### config.mk
export PLATFORM = asap7
export DESIGN_NAME = musa_multicycle_ctrl
export DESIGN_NICKNAME = d
export VERILOG_FILES = /design/src/rtl/musa_ctrl_pkg.sv /design/src/rtl/musa_ctrl_decode.sv /design/src/rtl/musa_multicycle_ctrl.sv
export SDC_FILE = /design/constraint.sdc
export NUM_CORES = 1
export LEC_CHECK = 0
export ABC_AREA = 0
export BUFFER_PORTS_ARGS = -buffer_cell BUFx2_ASAP7_75t_R
export CAP_MARGIN = 10
export CORE_MARGIN = 1.5
export CORE_UTILIZATION = 56
export CORNER = WC
export DETAILED_ROUTE_END_ITERATION = 7
export GPL_ROUTABILITY_DRIVEN = 0
export PLACE_DENSITY_LB_ADDON = 0.05
export SKIP_CTS_REPAIR_TIMING = 1
export SYNTH_ARGS = -nofsm -noshare
export SYNTH_HDL_FRONTEND = slang
export SYNTH_SLANG_ARGS = --single-unit
export TNS_END_PERCENT = 30
### constraint.sdc
# times in ps, capacitances in fF
create_clock -name clk -period 470 [get_ports clk]
set_clock_uncertainty 10 [all_clocks]
set_input_delay 94 -clock clk [delete_from_list [all_inputs] [get_ports clk]]
set_output_delay 94 -clock clk [all_outputs]
set_load 0.5 [all_outputs]
### src/rtl/musa_ctrl_pkg.sv
// Shared MUSA controller definitions: opcodes, ALU functs, PC source codes, FSM states, instruction classes.
// Consumed by both the multi-cycle controller and its opcode decoder.
package musa_ctrl_pkg;

  localparam logic [5:0] OP_R    = 6'b000000;
  localparam logic [5:0] OP_ADDI = 6'b001000;
  localparam logic [5:0] OP_SUBI = 6'b001110;
  localparam logic [5:0] OP_ANDI = 6'b001100;
  localparam logic [5:0] OP_ORI  = 6'b001101;
  localparam logic [5:0] OP_LW   = 6'b100011;
  localparam logic [5:0] OP_SW   = 6'b101011;
  localparam logic [5:0] OP_JR   = 6'b010000;
  localparam logic [5:0] OP_JPC  = 6'b001001;
  localparam logic [5:0] OP_BRFL = 6'b010001;
  localparam logic [5:0] OP_CALL = 6'b000011;
  localparam logic [5:0] OP_RET  = 6'b000111;
  localparam logic [5:0] OP_NOP  = 6'b000001;
  localparam logic [5:0] OP_HALT = 6'b000010;

  localparam logic [5:0] FN_ADD = 6'b100000;
  localparam logic [5:0] FN_SUB = 6'b100010;
  localparam logic [5:0] FN_AND = 6'b100100;
  localparam logic [5:0] FN_OR  = 6'b100101;

  localparam logic [1:0] PC_INC = 2'b00;
  localparam logic [1:0] PC_REG = 2'b01;
  localparam logic [1:0] PC_REL = 2'b10;
  localparam logic [1:0] PC_STK = 2'b11;

  typedef enum logic [2:0] {
    ST_IDLE, ST_FETCH, ST_DECODE, ST_EXEC, ST_MEM, ST_WB, ST_HALT, ST_TRAP
  } state_e;

  typedef enum logic [3:0] {
    CLS_NOP, CLS_HALT, CLS_ILL, CLS_R, CLS_IMM, CLS_LW, CLS_SW,
    CLS_JR, CLS_JPC, CLS_BRFL, CLS_CALL, CLS_RET
  } cls_e;

endpackage

### src/rtl/musa_ctrl_decode.sv
// Combinational opcode classifier: instruction class, illegal flag and the ALU funct implied by
// immediate/memory opcodes. No state, no handshake.
module musa_ctrl_decode
  import musa_ctrl_pkg::*;
#(
  parameter int OPCODE_W = 6,
  parameter int FUNCT_W  = 6
) (
  input  logic [OPCODE_W-1:0] opcode_i,
  output cls_e                cls_o,
  output logic                illegal_o,
  output logic [FUNCT_W-1:0]  imm_funct_o
);

  always_comb begin
    cls_o       = CLS_ILL;
    imm_funct_o = '0;
    case (opcode_i)
      OPCODE_W'(OP_R):    cls_o = CLS_R;
      OPCODE_W'(OP_ADDI): begin cls_o = CLS_IMM; imm_funct_o = FUNCT_W'(FN_ADD); end
      OPCODE_W'(OP_SUBI): begin cls_o = CLS_IMM; imm_funct_o = FUNCT_W'(FN_SUB); end
      OPCODE_W'(OP_ANDI): begin cls_o = CLS_IMM; imm_funct_o = FUNCT_W'(FN_AND); end
      OPCODE_W'(OP_ORI):  begin cls_o = CLS_IMM; imm_funct_o = FUNCT_W'(FN_OR);  end
      OPCODE_W'(OP_LW):   begin cls_o = CLS_LW;  imm_funct_o = FUNCT_W'(FN_ADD); end
      OPCODE_W'(OP_SW):   begin cls_o = CLS_SW;  imm_funct_o = FUNCT_W'(FN_ADD); end
      OPCODE_W'(OP_JR):   cls_o = CLS_JR;
      OPCODE_W'(OP_JPC):  cls_o = CLS_JPC;
      OPCODE_W'(OP_BRFL): cls_o = CLS_BRFL;
      OPCODE_W'(OP_CALL): cls_o = CLS_CALL;
      OPCODE_W'(OP_RET):  cls_o = CLS_RET;
      OPCODE_W'(OP_NOP):  cls_o = CLS_NOP;
      OPCODE_W'(OP_HALT): cls_o = CLS_HALT;
      default: ;
    endcase
  end

  assign illegal_o = (cls_o == CLS_ILL);

endmodule

### src/rtl/musa_multicycle_ctrl.sv
// MUSA multi-cycle controller: FETCH/DECODE/EXEC/MEM/WB sequencing, 2..5 cycles per instruction plus memory waits.
// Stalls in FETCH/MEM until the ack arrives; traps with bus_err after MEM_TIMEOUT unacked cycles.
module musa_multicycle_ctrl
  import musa_ctrl_pkg::*;
#(
  parameter int OPCODE_W    = 6,
  parameter int FUNCT_W     = 6,
  parameter int MEM_TIMEOUT = 15
) (
  input  logic                clk,
  input  logic                rst_n,
  input  logic [OPCODE_W-1:0] opcode_in,
  input  logic [FUNCT_W-1:0]  funct_in,
  input  logic                flag_in,
  input  logic                imem_ack,
  input  logic                dmem_ack,
  output logic                imem_req,
  output logic                ir_load,
  output logic                pc_write,
  output logic [1:0]          pc_src,
  output logic                reg_write,
  output logic                alu_src_imm,
  output logic [FUNCT_W-1:0]  alu_funct,
  output logic                dmem_req,
  output logic                dmem_we,
  output logic                mem_to_reg,
  output logic                push,
  output logic                pop,
  output logic                halted,
  output logic                illegal,
  output logic                bus_err
);

  localparam int CNT_W = (MEM_TIMEOUT < 2) ? 1 : $clog2(MEM_TIMEOUT + 1);

  state_e              state_q, state_d;
  logic [OPCODE_W-1:0] opcode_q;
  logic [FUNCT_W-1:0]  funct_q;
  logic [CNT_W-1:0]    wait_q, wait_d;
  logic                halted_q, halted_d, illegal_q, illegal_d, bus_err_q, bus_err_d;

  cls_e                cls;
  logic                dec_illegal;
  logic [FUNCT_W-1:0]  imm_funct;
  logic                ack, timeout;

  musa_ctrl_decode #(.OPCODE_W(OPCODE_W), .FUNCT_W(FUNCT_W)) u_decode (
    .opcode_i    (opcode_q),
    .cls_o       (cls),
    .illegal_o   (dec_illegal),
    .imm_funct_o (imm_funct)
  );

  // The cycle that would complete the MEM_TIMEOUT-th unacked wait traps; an ack in that cycle wins.
  assign ack     = (state_q == ST_FETCH) ? imem_ack : dmem_ack;
  assign timeout = (MEM_TIMEOUT != 0) && !ack && (int'(wait_q) + 1 >= MEM_TIMEOUT);

  always_comb begin
    state_d   = state_q;
    wait_d    = '0;
    halted_d  = halted_q;
    illegal_d = illegal_q;
    bus_err_d = bus_err_q;
    case (state_q)
      ST_IDLE:  state_d = ST_FETCH;
      ST_FETCH: begin
        if (ack) state_d = ST_DECODE;
        else if (timeout) begin state_d = ST_TRAP; bus_err_d = 1'b1; end
        else if (MEM_TIMEOUT != 0) wait_d = wait_q + 1'b1;
      end
      ST_DECODE: begin
        if (dec_illegal) begin state_d = ST_TRAP; illegal_d = 1'b1; end
        else if (cls == CLS_NOP) state_d = ST_FETCH;
        else if (cls == CLS_HALT) begin state_d = ST_HALT; halted_d = 1'b1; end
        else state_d = ST_EXEC;
      end
      ST_EXEC: begin
        case (cls)
          CLS_R, CLS_IMM: state_d = ST_WB;
          CLS_LW, CLS_SW: state_d = ST_MEM;
          default:        state_d = ST_FETCH;
        endcase
      end
      ST_MEM: begin
        if (ack) state_d = (cls == CLS_LW) ? ST_WB : ST_FETCH;
        else if (timeout) begin state_d = ST_TRAP; bus_err_d = 1'b1; end
        else if (MEM_TIMEOUT != 0) wait_d = wait_q + 1'b1;
      end
      ST_WB:   state_d = ST_FETCH;
      ST_HALT: state_d = ST_HALT;
      ST_TRAP: state_d = ST_TRAP;
      default: state_d = ST_IDLE;
    endcase
  end

  always_ff @(posedge clk or negedge rst_n) begin
    if (!rst_n) begin
      state_q   <= ST_IDLE;
      opcode_q  <= '0;
      funct_q   <= '0;
      wait_q    <= '0;
      halted_q  <= 1'b0;
      illegal_q <= 1'b0;
      bus_err_q <= 1'b0;
    end else begin
      state_q   <= state_d;
      wait_q    <= wait_d;
      halted_q  <= halted_d;
      illegal_q <= illegal_d;
      bus_err_q <= bus_err_d;
      if (state_q == ST_FETCH && imem_ack) begin
        opcode_q <= opcode_in;
        funct_q  <= funct_in;
      end
    end
  end

  always_comb begin
    imem_req    = 1'b0;
    ir_load     = 1'b0;
    pc_write    = 1'b0;
    pc_src      = PC_INC;
    reg_write   = 1'b0;
    alu_src_imm = 1'b0;
    alu_funct   = '0;
    dmem_req    = 1'b0;
    dmem_we     = 1'b0;
    mem_to_reg  = 1'b0;
    push        = 1'b0;
    pop         = 1'b0;
    case (state_q)
      ST_FETCH: begin
        imem_req = 1'b1;
        if (imem_ack) begin ir_load = 1'b1; pc_write = 1'b1; end
      end
      ST_EXEC: begin
        case (cls)
          CLS_R:                  alu_funct = funct_q;
          CLS_IMM, CLS_LW, CLS_SW: begin alu_src_imm = 1'b1; alu_funct = imm_funct; end
          CLS_JR:   begin pc_write = 1'b1; pc_src = PC_REG; end
          CLS_JPC:  begin pc_write = 1'b1; pc_src = PC_REL; end
          CLS_BRFL: begin pc_write = flag_in; pc_src = PC_REL; end
          CLS_CALL: begin push = 1'b1; pc_write = 1'b1; pc_src = PC_REL; end
          CLS_RET:  begin pop = 1'b1; pc_write = 1'b1; pc_src = PC_STK; end
          default: ;
        endcase
      end
      ST_MEM: begin
        dmem_req = 1'b1;
        dmem_we  = (cls == CLS_SW);
      end
      ST_WB: begin
        reg_write  = 1'b1;
        mem_to_reg = (cls == CLS_LW);
      end
      default: ;
    endcase
  end

  assign halted  = halted_q;
  assign illegal = illegal_q;
  assign bus_err = bus_err_q;

endmodule

==> summary.txt, run 1 <==
Run status
  – Violations in the final reports: negative setup slack
  – Run status: complete, but fails checks

Pwr
  – IR Drop Worst-Case VDD: approximately 2700 µV
  – Leakage power summed over all cells: between 300 and 400 nW
  – P per Cell Area: around 10000 nW/µm²

Worst setup path
  – Depth of the worst register-to-register path: 7
  – Worst EP arrival: 462 ps
  – Worst reg2reg setup slack: around 36 ps
  – Worst setup EP type: output pin
  – Startpoint type of the worst setup path: register
  – Critical setup path kind: reg2out
  – Reg2Reg Capture Point: state_q[2]$_DFF_PN0_
  – Largest fanout of any net on the critical path: 7
  – Startpoint of the worst-slack reg-to-reg timing path: opcode_q[1]$_DFFE_PN0P_
  – Data required, critical path: around 370 ps

Timing
  – Unrepaired setup endpoints after global routing: yes
  – Highest achievable clock rate: roughly 1.8 GHz
  – Relative slew margins: 0.532
  – Minimum period implied by the final worst setup slack: roughly 570 ps
  – Final worst path period share: 1.20
  – Count of final hold-check violations: 0
  – Fin Hold WS: approximately 22 ps
  – Pins Over Slew Limit: 0
  – Slew of the pin with the lowest slew margin: between 100 and 150 ps
  – Final count of negative-setup-slack endpoints: 15
  – Final WS setup: -96.3 ps
  – Fin Setup TNS: -1065 ps

Yosys
  – Share of the synthesized area in the top cell type: 0.326
  – Number of instances in the synthesized netlist: 194
  – Library cell with the highest instance count after synthesis: AND3x1_ASAP7_75t_R
  – Main combinational cell family by area after synthesis: simple AND/OR/NAND/NOR gates
  – FF+latch count, synth: 22
  – Largest cells by area after synthesis: DFFASRHQNx1_ASAP7_75t_R (33%), AND3x1_ASAP7_75t_R (8.6%), AO21x1_ASAP7_75t_R (6.8%)
  – Biggest area consumer among synthesized cells: DFFASRHQNx1_ASAP7_75t_R
  – Post-Synthesis Cell Area: between 20 and 30 µm²
  – Simple-gate area share of the yosys netlist: 0.299
  – Share of synthesized cell area in full adder, half adder and majority cells: 0.00513
  – Synthesized-area fraction occupied by xor and xnor cells: 0.0251
  – Share of the yosys chip area belonging to registers: 0.326
  – List of most frequent post-synthesis cells: AND3x1_ASAP7_75t_R (25), DFFASRHQNx1_ASAP7_75t_R (22), AO21x1_ASAP7_75t_R (20)
  – Top flip-flop cell by instance count after synthesis: DFFASRHQNx1_ASAP7_75t_R
  – Average footprint of a synthesized cell: about 0.13 µm²
  – Post-synthesis async set-or-reset flop share: 1.00
  – Yosys warnings: 1
  – Distinct cells, synth: 39
  – Compound-Gate Fraction of Synth Area: 0.216

Final layout
  – Non-filler instance count after layout: between 300 and 400
  – Final core utilization: 0.741
  – Share of final-layout standard cells stronger than drive strength 1: 0.457
  – Total Nets Final: 296
  – Post-route design area: between 30 and 40 µm²
  – Area grow syn2layout: 25.8%
  – Antenna Cells: 0

Floorplanning
  – Die Area: around 95 µm²
  – Starting density of the core: 0.589
  – Die extent in y: between 9 and 10 µm
  – Top-level I/O count: 38
  – Core Rows: 24
  – Horizontal extent of the die: 9.76 µm
  – Core ar.: between 40 and 50 µm²

Detailed routing
  – Average wire per cell in the routed design: around 1.8 µm
  – Number of DRC markers in iteration 0: 75
  – DRT M2 WL: roughly 190 µm
  – Total length of routed wires: a little under 600 µm
  – Total vias in the final route: about 2100
  – Routed M4 length: 69 µm
  – Total DRC errors in the routed layout: 0
  – Per-cell via count in the routed design: around 6.5
  – Total iterations of the first detailed-routing run: 2
  – M3 WL post-DR: slightly above 300 µm
  – Final ANT Viol Nets: 0

Place
  – Total of buffers placed on input and output ports: 37
  – Post-placement cell area: about 31 µm²
  – Post-Place Cells: 315
  – Post-detail-place hpwl: between 400 and 500 µm

GRT
  – First-pass GRT wire length: between 900 and 1000 µm
  – Global-route congestion overflow total: 0
  – Total Routing Usage GR: 0.0723
  – Pin count of the biggest net entering global routing: 23
  – Via count of the first global-routing pass: 1976

Clock network
  – Clock latency of the later-clocked register in the worst-skew pair: 74 ps
  – Register clock-pin slew on the reported worst setup and hold paths: 64 ps
  – CTS H-Tree Depth: 1
  – Sink Count: 22
  – CTS tree: done
  – Clock Tree Buf Depth: 2
  – Number of buffers created by CTS: 3
  – CTS Root Cell: BUFx2_ASAP7_75t_R

Job
  – Count of maximum capacitance violations: 0

Min path
  – Hold WC Path Type: in2async
[cells in the final DEF (no fill, tap or decap), types with 4 or more instances in the layout]
master | netlist | layout
BUFx2_ASAP7_75t_R | 3 | 65
AOI21x1_ASAP7_75t_R | 4 | 4
OAI21x1_ASAP7_75t_R | 4 | 4
AO21x2_ASAP7_75t_R | 4 | 5
BUFx6f_ASAP7_75t_R | 9 | 4
AND3x1_ASAP7_75t_R | 25 | 23
NOR2x1_ASAP7_75t_R | 6 | 6
INVx1_ASAP7_75t_R | 14 | 14
TIEHIx1_ASAP7_75t_R | 1 | 22
BUFx3_ASAP7_75t_R | 1 | 10
AND4x1_ASAP7_75t_R | 6 | 5
DFFASRHQNx1_ASAP7_75t_R | 22 | 22
OR3x1_ASAP7_75t_R | 10 | 10
AND2x2_ASAP7_75t_R | 8 | 5
XOR2x2_ASAP7_75t_R | 4 | 4
AO21x1_ASAP7_75t_R | 20 | 19
OA21x2_ASAP7_75t_R | 7 | 7
NAND2x1_ASAP7_75t_R | 13 | 13
[logic make-up after synthesis]
logic type | Yosys count
and+or+nand+nor | 80
AOI/OAI and AO/OA | 50
buffers and inverters | 36
DFF | 22
xor gates and xnor gates | 4
adders and majority gates | 1
other | 1
[per-layer routing]
metal / vias to the layer above / global-route usage / part of all wire
M7: - / 0 / 0
M6: 0 / 0 / 0
M5: 0 / 0.0187 / 0.034
M4: 29 / 0.0205 / 0.12
M3: 144 / 0.158 / 0.52
M2: 1127 / 0.150 / 0.33
M1: 815 / - / -
[critical path, stage by stage, from the launching register on]
cell and delay, ps:
DFFASRHQNx1_ASAP7_75t_R 124, BUFx3_ASAP7_75t_R 52, AND2x4_ASAP7_75t_R 34, AND2x4_ASAP7_75t_R 27
OA211x2_ASAP7_75t_R 50, AOI21x1_ASAP7_75t_R 23, AND4x2_ASAP7_75t_R 53, BUFx3_ASAP7_75t_R 25
[state kept, by name, indices dropped and copies added, names as in the netlist]
name and count:
state_q 3, funct_q 6, wait_q 4, opcode_q 6
halted 1, illegal 1, bus_err 1
[area by class of cell]
type,instances,area (µm²)
clock inverter,1,0.0729
tap,48,1.40
clock buffer,3,0.219
fill,237,11.2
tie,22,0.962
sequential,22,8.34
timing repair buffer,76,5.98
multi-input combinational,135,14.2
inverter,19,1.01
[power breakdown]
group	internal, mW	total, mW	switching (mW)
logic	0.120	0.233	0.113
registers	0.0633	0.0809	0.0175
clock network	0.00593	0.0197	0.0138
total	0.189	0.334	0.144
[how the worst max path moves through the flow]
| stage | start | end | slack, ps | cells past startpoint |
|---|---|---|---|---|
| after global routing | opcode_q[3]$_DFFE_PN0P_ | dmem_we | -110 | 7 |
| after floorplan | opcode_q[2]$_DFFE_PN0P_ | pc_write | 26 | 6 |
| after CTS | opcode_q[3]$_DFFE_PN0P_ | dmem_we | -111 | 7 |
| after global placement | opcode_q[3]$_DFFE_PN0P_ | dmem_we | -14 | 7 |
| after detailed placement | opcode_q[3]$_DFFE_PN0P_ | dmem_we | -17 | 7 |
| final | opcode_q[3]$_DFFE_PN0P_ | dmem_we | -96 | 7 |
[metrics by stage]
stage	setup WS [ps]	total power, mW
2_1_floorplan	25.7	0.266
3_3_place_gp	-13.7	0.291
3_5_place_dp	-17.3	0.295
4_1_cts	-111	0.315
5_1_grt	-110	0.346
6_report	-96.3	0.334
Note: power is estimated with default switching activity, not from simulation.
==> run 2, diff against run 1 <==
==> constraint.sdc (replaced) <==
# times in ps, capacitances in fF
create_clock -name clk -period 590 [get_ports clk]
set_clock_uncertainty 10 [all_clocks]
set_input_delay 118 -clock clk [delete_from_list [all_inputs] [get_ports clk]]
set_output_delay 118 -clock clk [all_outputs]
set_load 5 [all_outputs]
==> run 2 against run 1 <==
Effect of this change: the flow still finishes with violations (negative setup slack); first-iteration DRC count up 19%; utilization is 2.6 points lower; cell count is 4.3% lower; global-route usage decreased by 0.50 points; sequential share of layout area rose by 0.93 points; critical endpoint unchanged.
==> summary.txt, run 2 (synthesized netlist as in run 1, its figures left out) <==
Floorplanning
  – Top-level I/O count: 38
  – Starting density of the core: 0.589
  – Horizontal extent of the die: ~10 µm
  – Die extent in y: 9.76 µm
  – Core Rows: 24
  – Die Area: between 90 and 100 µm²
  – Core ar.: ~43 µm²

Final layout
  – Antenna Cells: 0
  – Registers with the most flip-flops: funct_q: 6 flops, opcode_q: 6 flops, wait_q: 4 flops
  – Count of fill cells added during filler insertion: approximately 250
  – Most frequent cells in the layout: BUFx2_ASAP7_75t_R (51), AND3x1_ASAP7_75t_R (25), DFFASRHQNx1_ASAP7_75t_R (22), TIEHIx1_ASAP7_75t_R (22), AO21x1_ASAP7_75t_R (19)
  – Post-route design area: around 31 µm²
  – Share of final-layout standard cells stronger than drive strength 1: 0.420
  – Most common library cell in the layout ignoring fill and taps: BUFx2_ASAP7_75t_R
  – Footprint of the multi-input gates: ~14 µm²
  – Final core utilization: 0.715
  – Sequential cell area: about 8.3 µm²
  – Area grow syn2layout: 21.4%
  – Total Nets Final: between 200 and 300

Worst setup path
  – CP Cell Sequence: BUFx6f -> XOR2x2 -> AND3x1 -> OR3x1 -> NAND2x1 -> AND4x2 -> BUFx6f
  – Critical setup path kind: reg2out
  – Longest individual stage delay on the worst path: around 130 ps
  – Worst EP arrival: roughly 480 ps
  – Worst setup EP type: output pin
  – Data required, critical path: roughly 460 ps
  – Startpoint type of the worst setup path: register
  – Most common cell type on the critical path: BUFx6f_ASAP7_75t_R
  – Slowest CP cell: DFFASRHQNx1_ASAP7_75t_R
  – Largest fanout of any net on the critical path: 5

Clock network
  – Sink Count: 22
  – Register clock-pin slew on the reported worst setup and hold paths: roughly 60 ps
  – CTS tree: done
  – Clock latency of the later-clocked register in the worst-skew pair: between 70 and 80 ps
  – CTS Root Cell: BUFx2_ASAP7_75t_R
  – Number of buffers created by CTS: 3
  – CTS H-Tree Depth: 1
  – Clock Tree Buf Depth: 2

Timing
  – Pins Over Slew Limit: 0
  – Minimum period implied by the final worst setup slack: around 600 ps
  – Final count of negative-setup-slack endpoints: 6
  – Relative slew margins: 0.534
  – Count of final hold-check violations: 0
  – Final WS setup: -22.8 ps
  – Final worst path period share: 1.04
  – Slew of the pin with the lowest slew margin: 149 ps
  – Highest achievable clock rate: approximately 1.6 GHz
  – Unrepaired setup endpoints after global routing: yes

Place
  – Post-detail-place hpwl: around 420 µm
  – Total of buffers placed on input and output ports: 37
  – Post-placement cell area: between 20 and 30 µm²

Detailed routing
  – Total length of routed wires: approximately 540 µm
  – Final ANT Viol Nets: 0
  – Total iterations of the first detailed-routing run: 4
  – Per-cell via count in the routed design: around 6.5
  – Total DRC errors in the routed layout: 0
  – Average wire per cell in the routed design: 1.74 µm
  – Number of DRC markers in iteration 0: ~90
  – Total vias in the final route: roughly 2000

Pwr
  – Leakage power summed over all cells: about 360 nW
  – Final Power: about 0.26 mW
  – IR Drop Worst-Case VDD: roughly 1800 µV
  – P per Cell Area: 8370 nW/µm²

Run status
  – Violations in the final reports: negative setup slack
  – Run status: complete, but fails checks

Min path
  – Hold WC Path Type: in2async

GRT
  – Global-route congestion overflow total: 0
  – First-pass GRT wire length: 851 µm
  – Via count of the first global-routing pass: ~1800
  – Total Routing Usage GR: 0.0674
  – Pin count of the biggest net entering global routing: 23

Job
  – Count of maximum capacitance violations: 0
[run 2: final timing paths]
check / startpoint / end / slack, ps / cells after the start
setup / recovery: opcode_q[2]$_DFFE_PN0P_ / dmem_we / -23 / 7
hold / removal: rst_n / halted$_DFFE_PN0P_ / 45 / 1
setup reg to reg: state_q[0]$_DFF_PN0_ / state_q[1]$_DFF_PN0_ / 124 / 8
hold reg to reg: bus_err$_DFFE_PN0P_ / bus_err$_DFFE_PN0P_ / 87 / 2
max in group asynchronous: rst_n / opcode_q[3]$_DFFE_PN0P_ / 482 / 1
min in group clk: funct_in[4] / funct_q[4]$_DFFE_PN0P_ / 54 / 2
[run 2: cell type report]
type                    instances  share of cell area
inverters                      19              0.0324
flip-flops and latches         22               0.269
clock buffers                   3             0.00705
tie cells                      22              0.0310
well taps                      48              0.0451
repair buffers                 62               0.163
clock inverters                 1             0.00235
multi-input cells             135               0.450
[run 2: per-stage QoR]
stage	std cells	hold WS [ps]	setup TNS (ps)	setup slack, ps
finish	312	44.8	-58.8	-22.8
global route	312	46.5	-154	-36.8
CTS	299	45.5	-276	-44.4
detailed placement	295	90.2	0	50.8
global placement	295	88.7	0	55.0
floorplan	215	79.8	0	96.8
[run 2: worst max-delay path: cells and delay by family, from the launching register on]
| kind | cells | cell delay, ps |
|---|---|---|
| flip-flops | 1 | 130 |
| AND/OR/NAND/NOR | 4 | 163 |
| XOR/XNOR | 1 | 41 |
| buffers and inverters | 2 | 77 |
[run 2: metal layers]
metal	up-vias	track usage	wire [µm]
M1	787	-	-
M2	1079	0.147	195
M3	142	0.136	277
M4	24	0.0205	51
M5	0	0.0221	18
M6	0	0	0
M7	-	0	0
[run 2: power by group]
| part | total (mW) | internal [mW] | switching [mW] |
|---|---|---|---|
| combinational | 0.179 | 0.0857 | 0.0927 |
| sequential | 0.0655 | 0.0505 | 0.0150 |
| clock | 0.0157 | 0.00473 | 0.0110 |
| total | 0.260 | 0.141 | 0.119 |
==> run 3, diff against run 2 <==
--- a/config.mk
+++ b/config.mk
@@ -8,7 +8,6 @@
 export ABC_AREA = 0
 export BUFFER_PORTS_ARGS = -buffer_cell BUFx2_ASAP7_75t_R
 export CAP_MARGIN = 10
-export CORE_MARGIN = 1.5
 export CORE_UTILIZATION = 56
 export CORNER = WC
 export DETAILED_ROUTE_END_ITERATION = 7
==> run 3 against run 2 <==
Effect of this change: the run still ends with negative setup slack unresolved; register-to-register slack better by 28 ps; utilization grew 0.50 points; critical path depth stayed put; sequential cell count unchanged; clock power barely moved; count of clock-buffer cells in the layout stayed put; via count rose by 2.0%; global-route usage increased by 1.8 points; die area is 19% lower; sequential share of layout area shrank 0.19 points; non-clock buffer count up 4; setup slack worse by 3.3 ps; critical endpoint unchanged; largest cell class unchanged.
==> summary.txt, run 3 (synthesized netlist as in run 1, its figures left out) <==
Run status
  – Run status: complete, but fails checks
  – Violations in the final reports: negative setup slack

Floorplanning
  – Die Area: about 77 µm²
  – Starting density of the core: 0.589
  – Die extent in y: approximately 8.8 µm
  – Core ar.: ~43 µm²
  – Top-level I/O count: 38
  – Core Rows: 24
  – Horizontal extent of the die: 8.76 µm

GRT
  – Via count of the first global-routing pass: between 1500 and 2000
  – Global-route congestion overflow total: 0
  – First-pass GRT wire length: 849 µm
  – Pin count of the biggest net entering global routing: 23
  – Total Routing Usage GR: 0.0855

Timing
  – Count of final hold-check violations: 0
  – Fin Hold WS: ~46 ps
  – Unrepaired setup endpoints after global routing: yes
  – Fin Setup TNS: -77.0 ps
  – Relative slew margins: 0.523
  – Minimum period implied by the final worst setup slack: around 620 ps
  – Final worst path period share: 1.04
  – Pins Over Slew Limit: 0
  – Highest achievable clock rate: 1.62 GHz
  – Final count of negative-setup-slack endpoints: 7
  – Slew of the pin with the lowest slew margin: ~150 ps
  – Final WS setup: -26.1 ps

Worst setup path
  – Crit path from: opcode_q[5]$_DFFE_PN0P_
  – Startpoint type of the worst setup path: register
  – Largest fanout of any net on the critical path: 7
  – CP top delay family: simple AND/OR/NAND/NOR gates
  – Critical setup path kind: reg2out
  – Startpoint of the worst-slack reg-to-reg timing path: state_q[2]$_DFF_PN0_
  – CP Cell Sequence: BUFx3 -> XOR2x2 -> AND3x1 -> OR3x1 -> NAND2x1 -> AND4x2 -> BUFx6f
  – Slowest CP cell: DFFASRHQNx1_ASAP7_75t_R
  – Longest individual stage delay on the worst path: ~130 ps
  – Worst setup EP type: output pin
  – Worst Path Buf+Inv: 2
  – Data required, critical path: around 460 ps
  – Worst EP arrival: 488 ps

Final layout
  – Most frequent cells in the layout: BUFx2_ASAP7_75t_R (54), AND3x1_ASAP7_75t_R (24), DFFASRHQNx1_ASAP7_75t_R (22), TIEHIx1_ASAP7_75t_R (22), AO21x1_ASAP7_75t_R (19)
  – Footprint of the multi-input gates: between 10 and 15 µm²
  – Registers with the most flip-flops: funct_q: 6 flops, opcode_q: 6 flops, wait_q: 4 flops
  – Antenna Cells: 0
  – Most common library cell in the layout ignoring fill and taps: BUFx2_ASAP7_75t_R
  – Area grow syn2layout: 22.3%
  – Share of final-layout standard cells stronger than drive strength 1: 0.440
  – Sequential cell area: 8.34 µm²
  – Total Nets Final: 286
  – Final core utilization: 0.720
  – Count of fill cells added during filler insertion: around 240
  – Non-filler instance count after layout: approximately 320

Clock network
  – Sink Count: 22
  – CTS H-Tree Depth: 1
  – Clock Tree Buf Depth: 2
  – CTS tree: done
  – CTS Root Cell: BUFx2_ASAP7_75t_R
  – Number of buffers created by CTS: 3
  – Clock latency of the later-clocked register in the worst-skew pair: 73 ps
  – Register clock-pin slew on the reported worst setup and hold paths: around 61 ps

Detailed routing
  – Total iterations of the first detailed-routing run: 2
  – Number of DRC markers in iteration 0: 36
  – Total DRC errors in the routed layout: 0
  – Total length of routed wires: ~550 µm
  – Average wire per cell in the routed design: between 1.5 and 2 µm
  – Per-cell via count in the routed design: around 6.6
  – Total vias in the final route: just over 2000
  – Final ANT Viol Nets: 0

Place
  – Total of buffers placed on input and output ports: 37
  – Worst setup timing slack at the placement stage: 49.5 ps
  – Post-detail-place hpwl: between 400 and 500 µm
  – Post-Place Cells: 297

Pwr
  – Leakage power summed over all cells: around 360 nW
  – P per Cell Area: 8360 nW/µm²
  – IR Drop Worst-Case VDD: ~1900 µV

Job
  – Count of maximum capacitance violations: 0

Min path
  – Hold WC Path Type: in2async
==> run 3: per-stage QoR <==
stage	total power, mW	instance area [µm²]
2_1_floorplan	0.222	26.5
3_3_place_gp	0.227	29.4
3_5_place_dp	0.231	29.4
4_1_cts	0.247	29.7
5_1_grt	0.270	31.3
6_report	0.261	31.3
==> run 3: layer usage <==
metal | up-vias | track usage | wire length [µm] | part of all wire
M6 | 0 | 0 | 0 | 0
M1 | 795 | - | - | -
M3 | 148 | 0.183 | 291 | 0.53
M5 | 0 | 0.0314 | 19 | 0.034
M4 | 24 | 0.0209 | 57 | 0.10
M2 | 1105 | 0.179 | 184 | 0.33
M7 | - | 0 | 0 | 0
==> run 3: final timing paths <==
check / to / cells past startpoint / slack (ps)
setup / recovery: dmem_we / 7 / -26
hold / removal: illegal$_DFFE_PN0P_ / 1 / 46
setup reg to reg: funct_q[0]$_DFFE_PN0P_ / 7 / 152
hold reg to reg: halted$_DFFE_PN0P_ / 2 / 87
max in group asynchronous: opcode_q[2]$_DFFE_PN0P_ / 1 / 482
min in group clk: funct_q[2]$_DFFE_PN0P_ / 2 / 54
==> run 3: where the power goes <==
group / leakage, nW / switching, mW / internal [mW]
clock network: 3.89 / 0.0112 / 0.00474
logic: 305 / 0.0969 / 0.0850
registers: 49.4 / 0.0129 / 0.0505
total: 358 / 0.121 / 0.140
==> run 3: final cells by class <==
cell class,count,area share
clock inverters,1,0.00233
flip-flops and latches,22,0.267
repair buffers,66,0.167
well taps,48,0.0448
multi-input cells,135,0.449
inverters,19,0.0326
tie cells,22,0.0308
clock buffers,3,0.00700
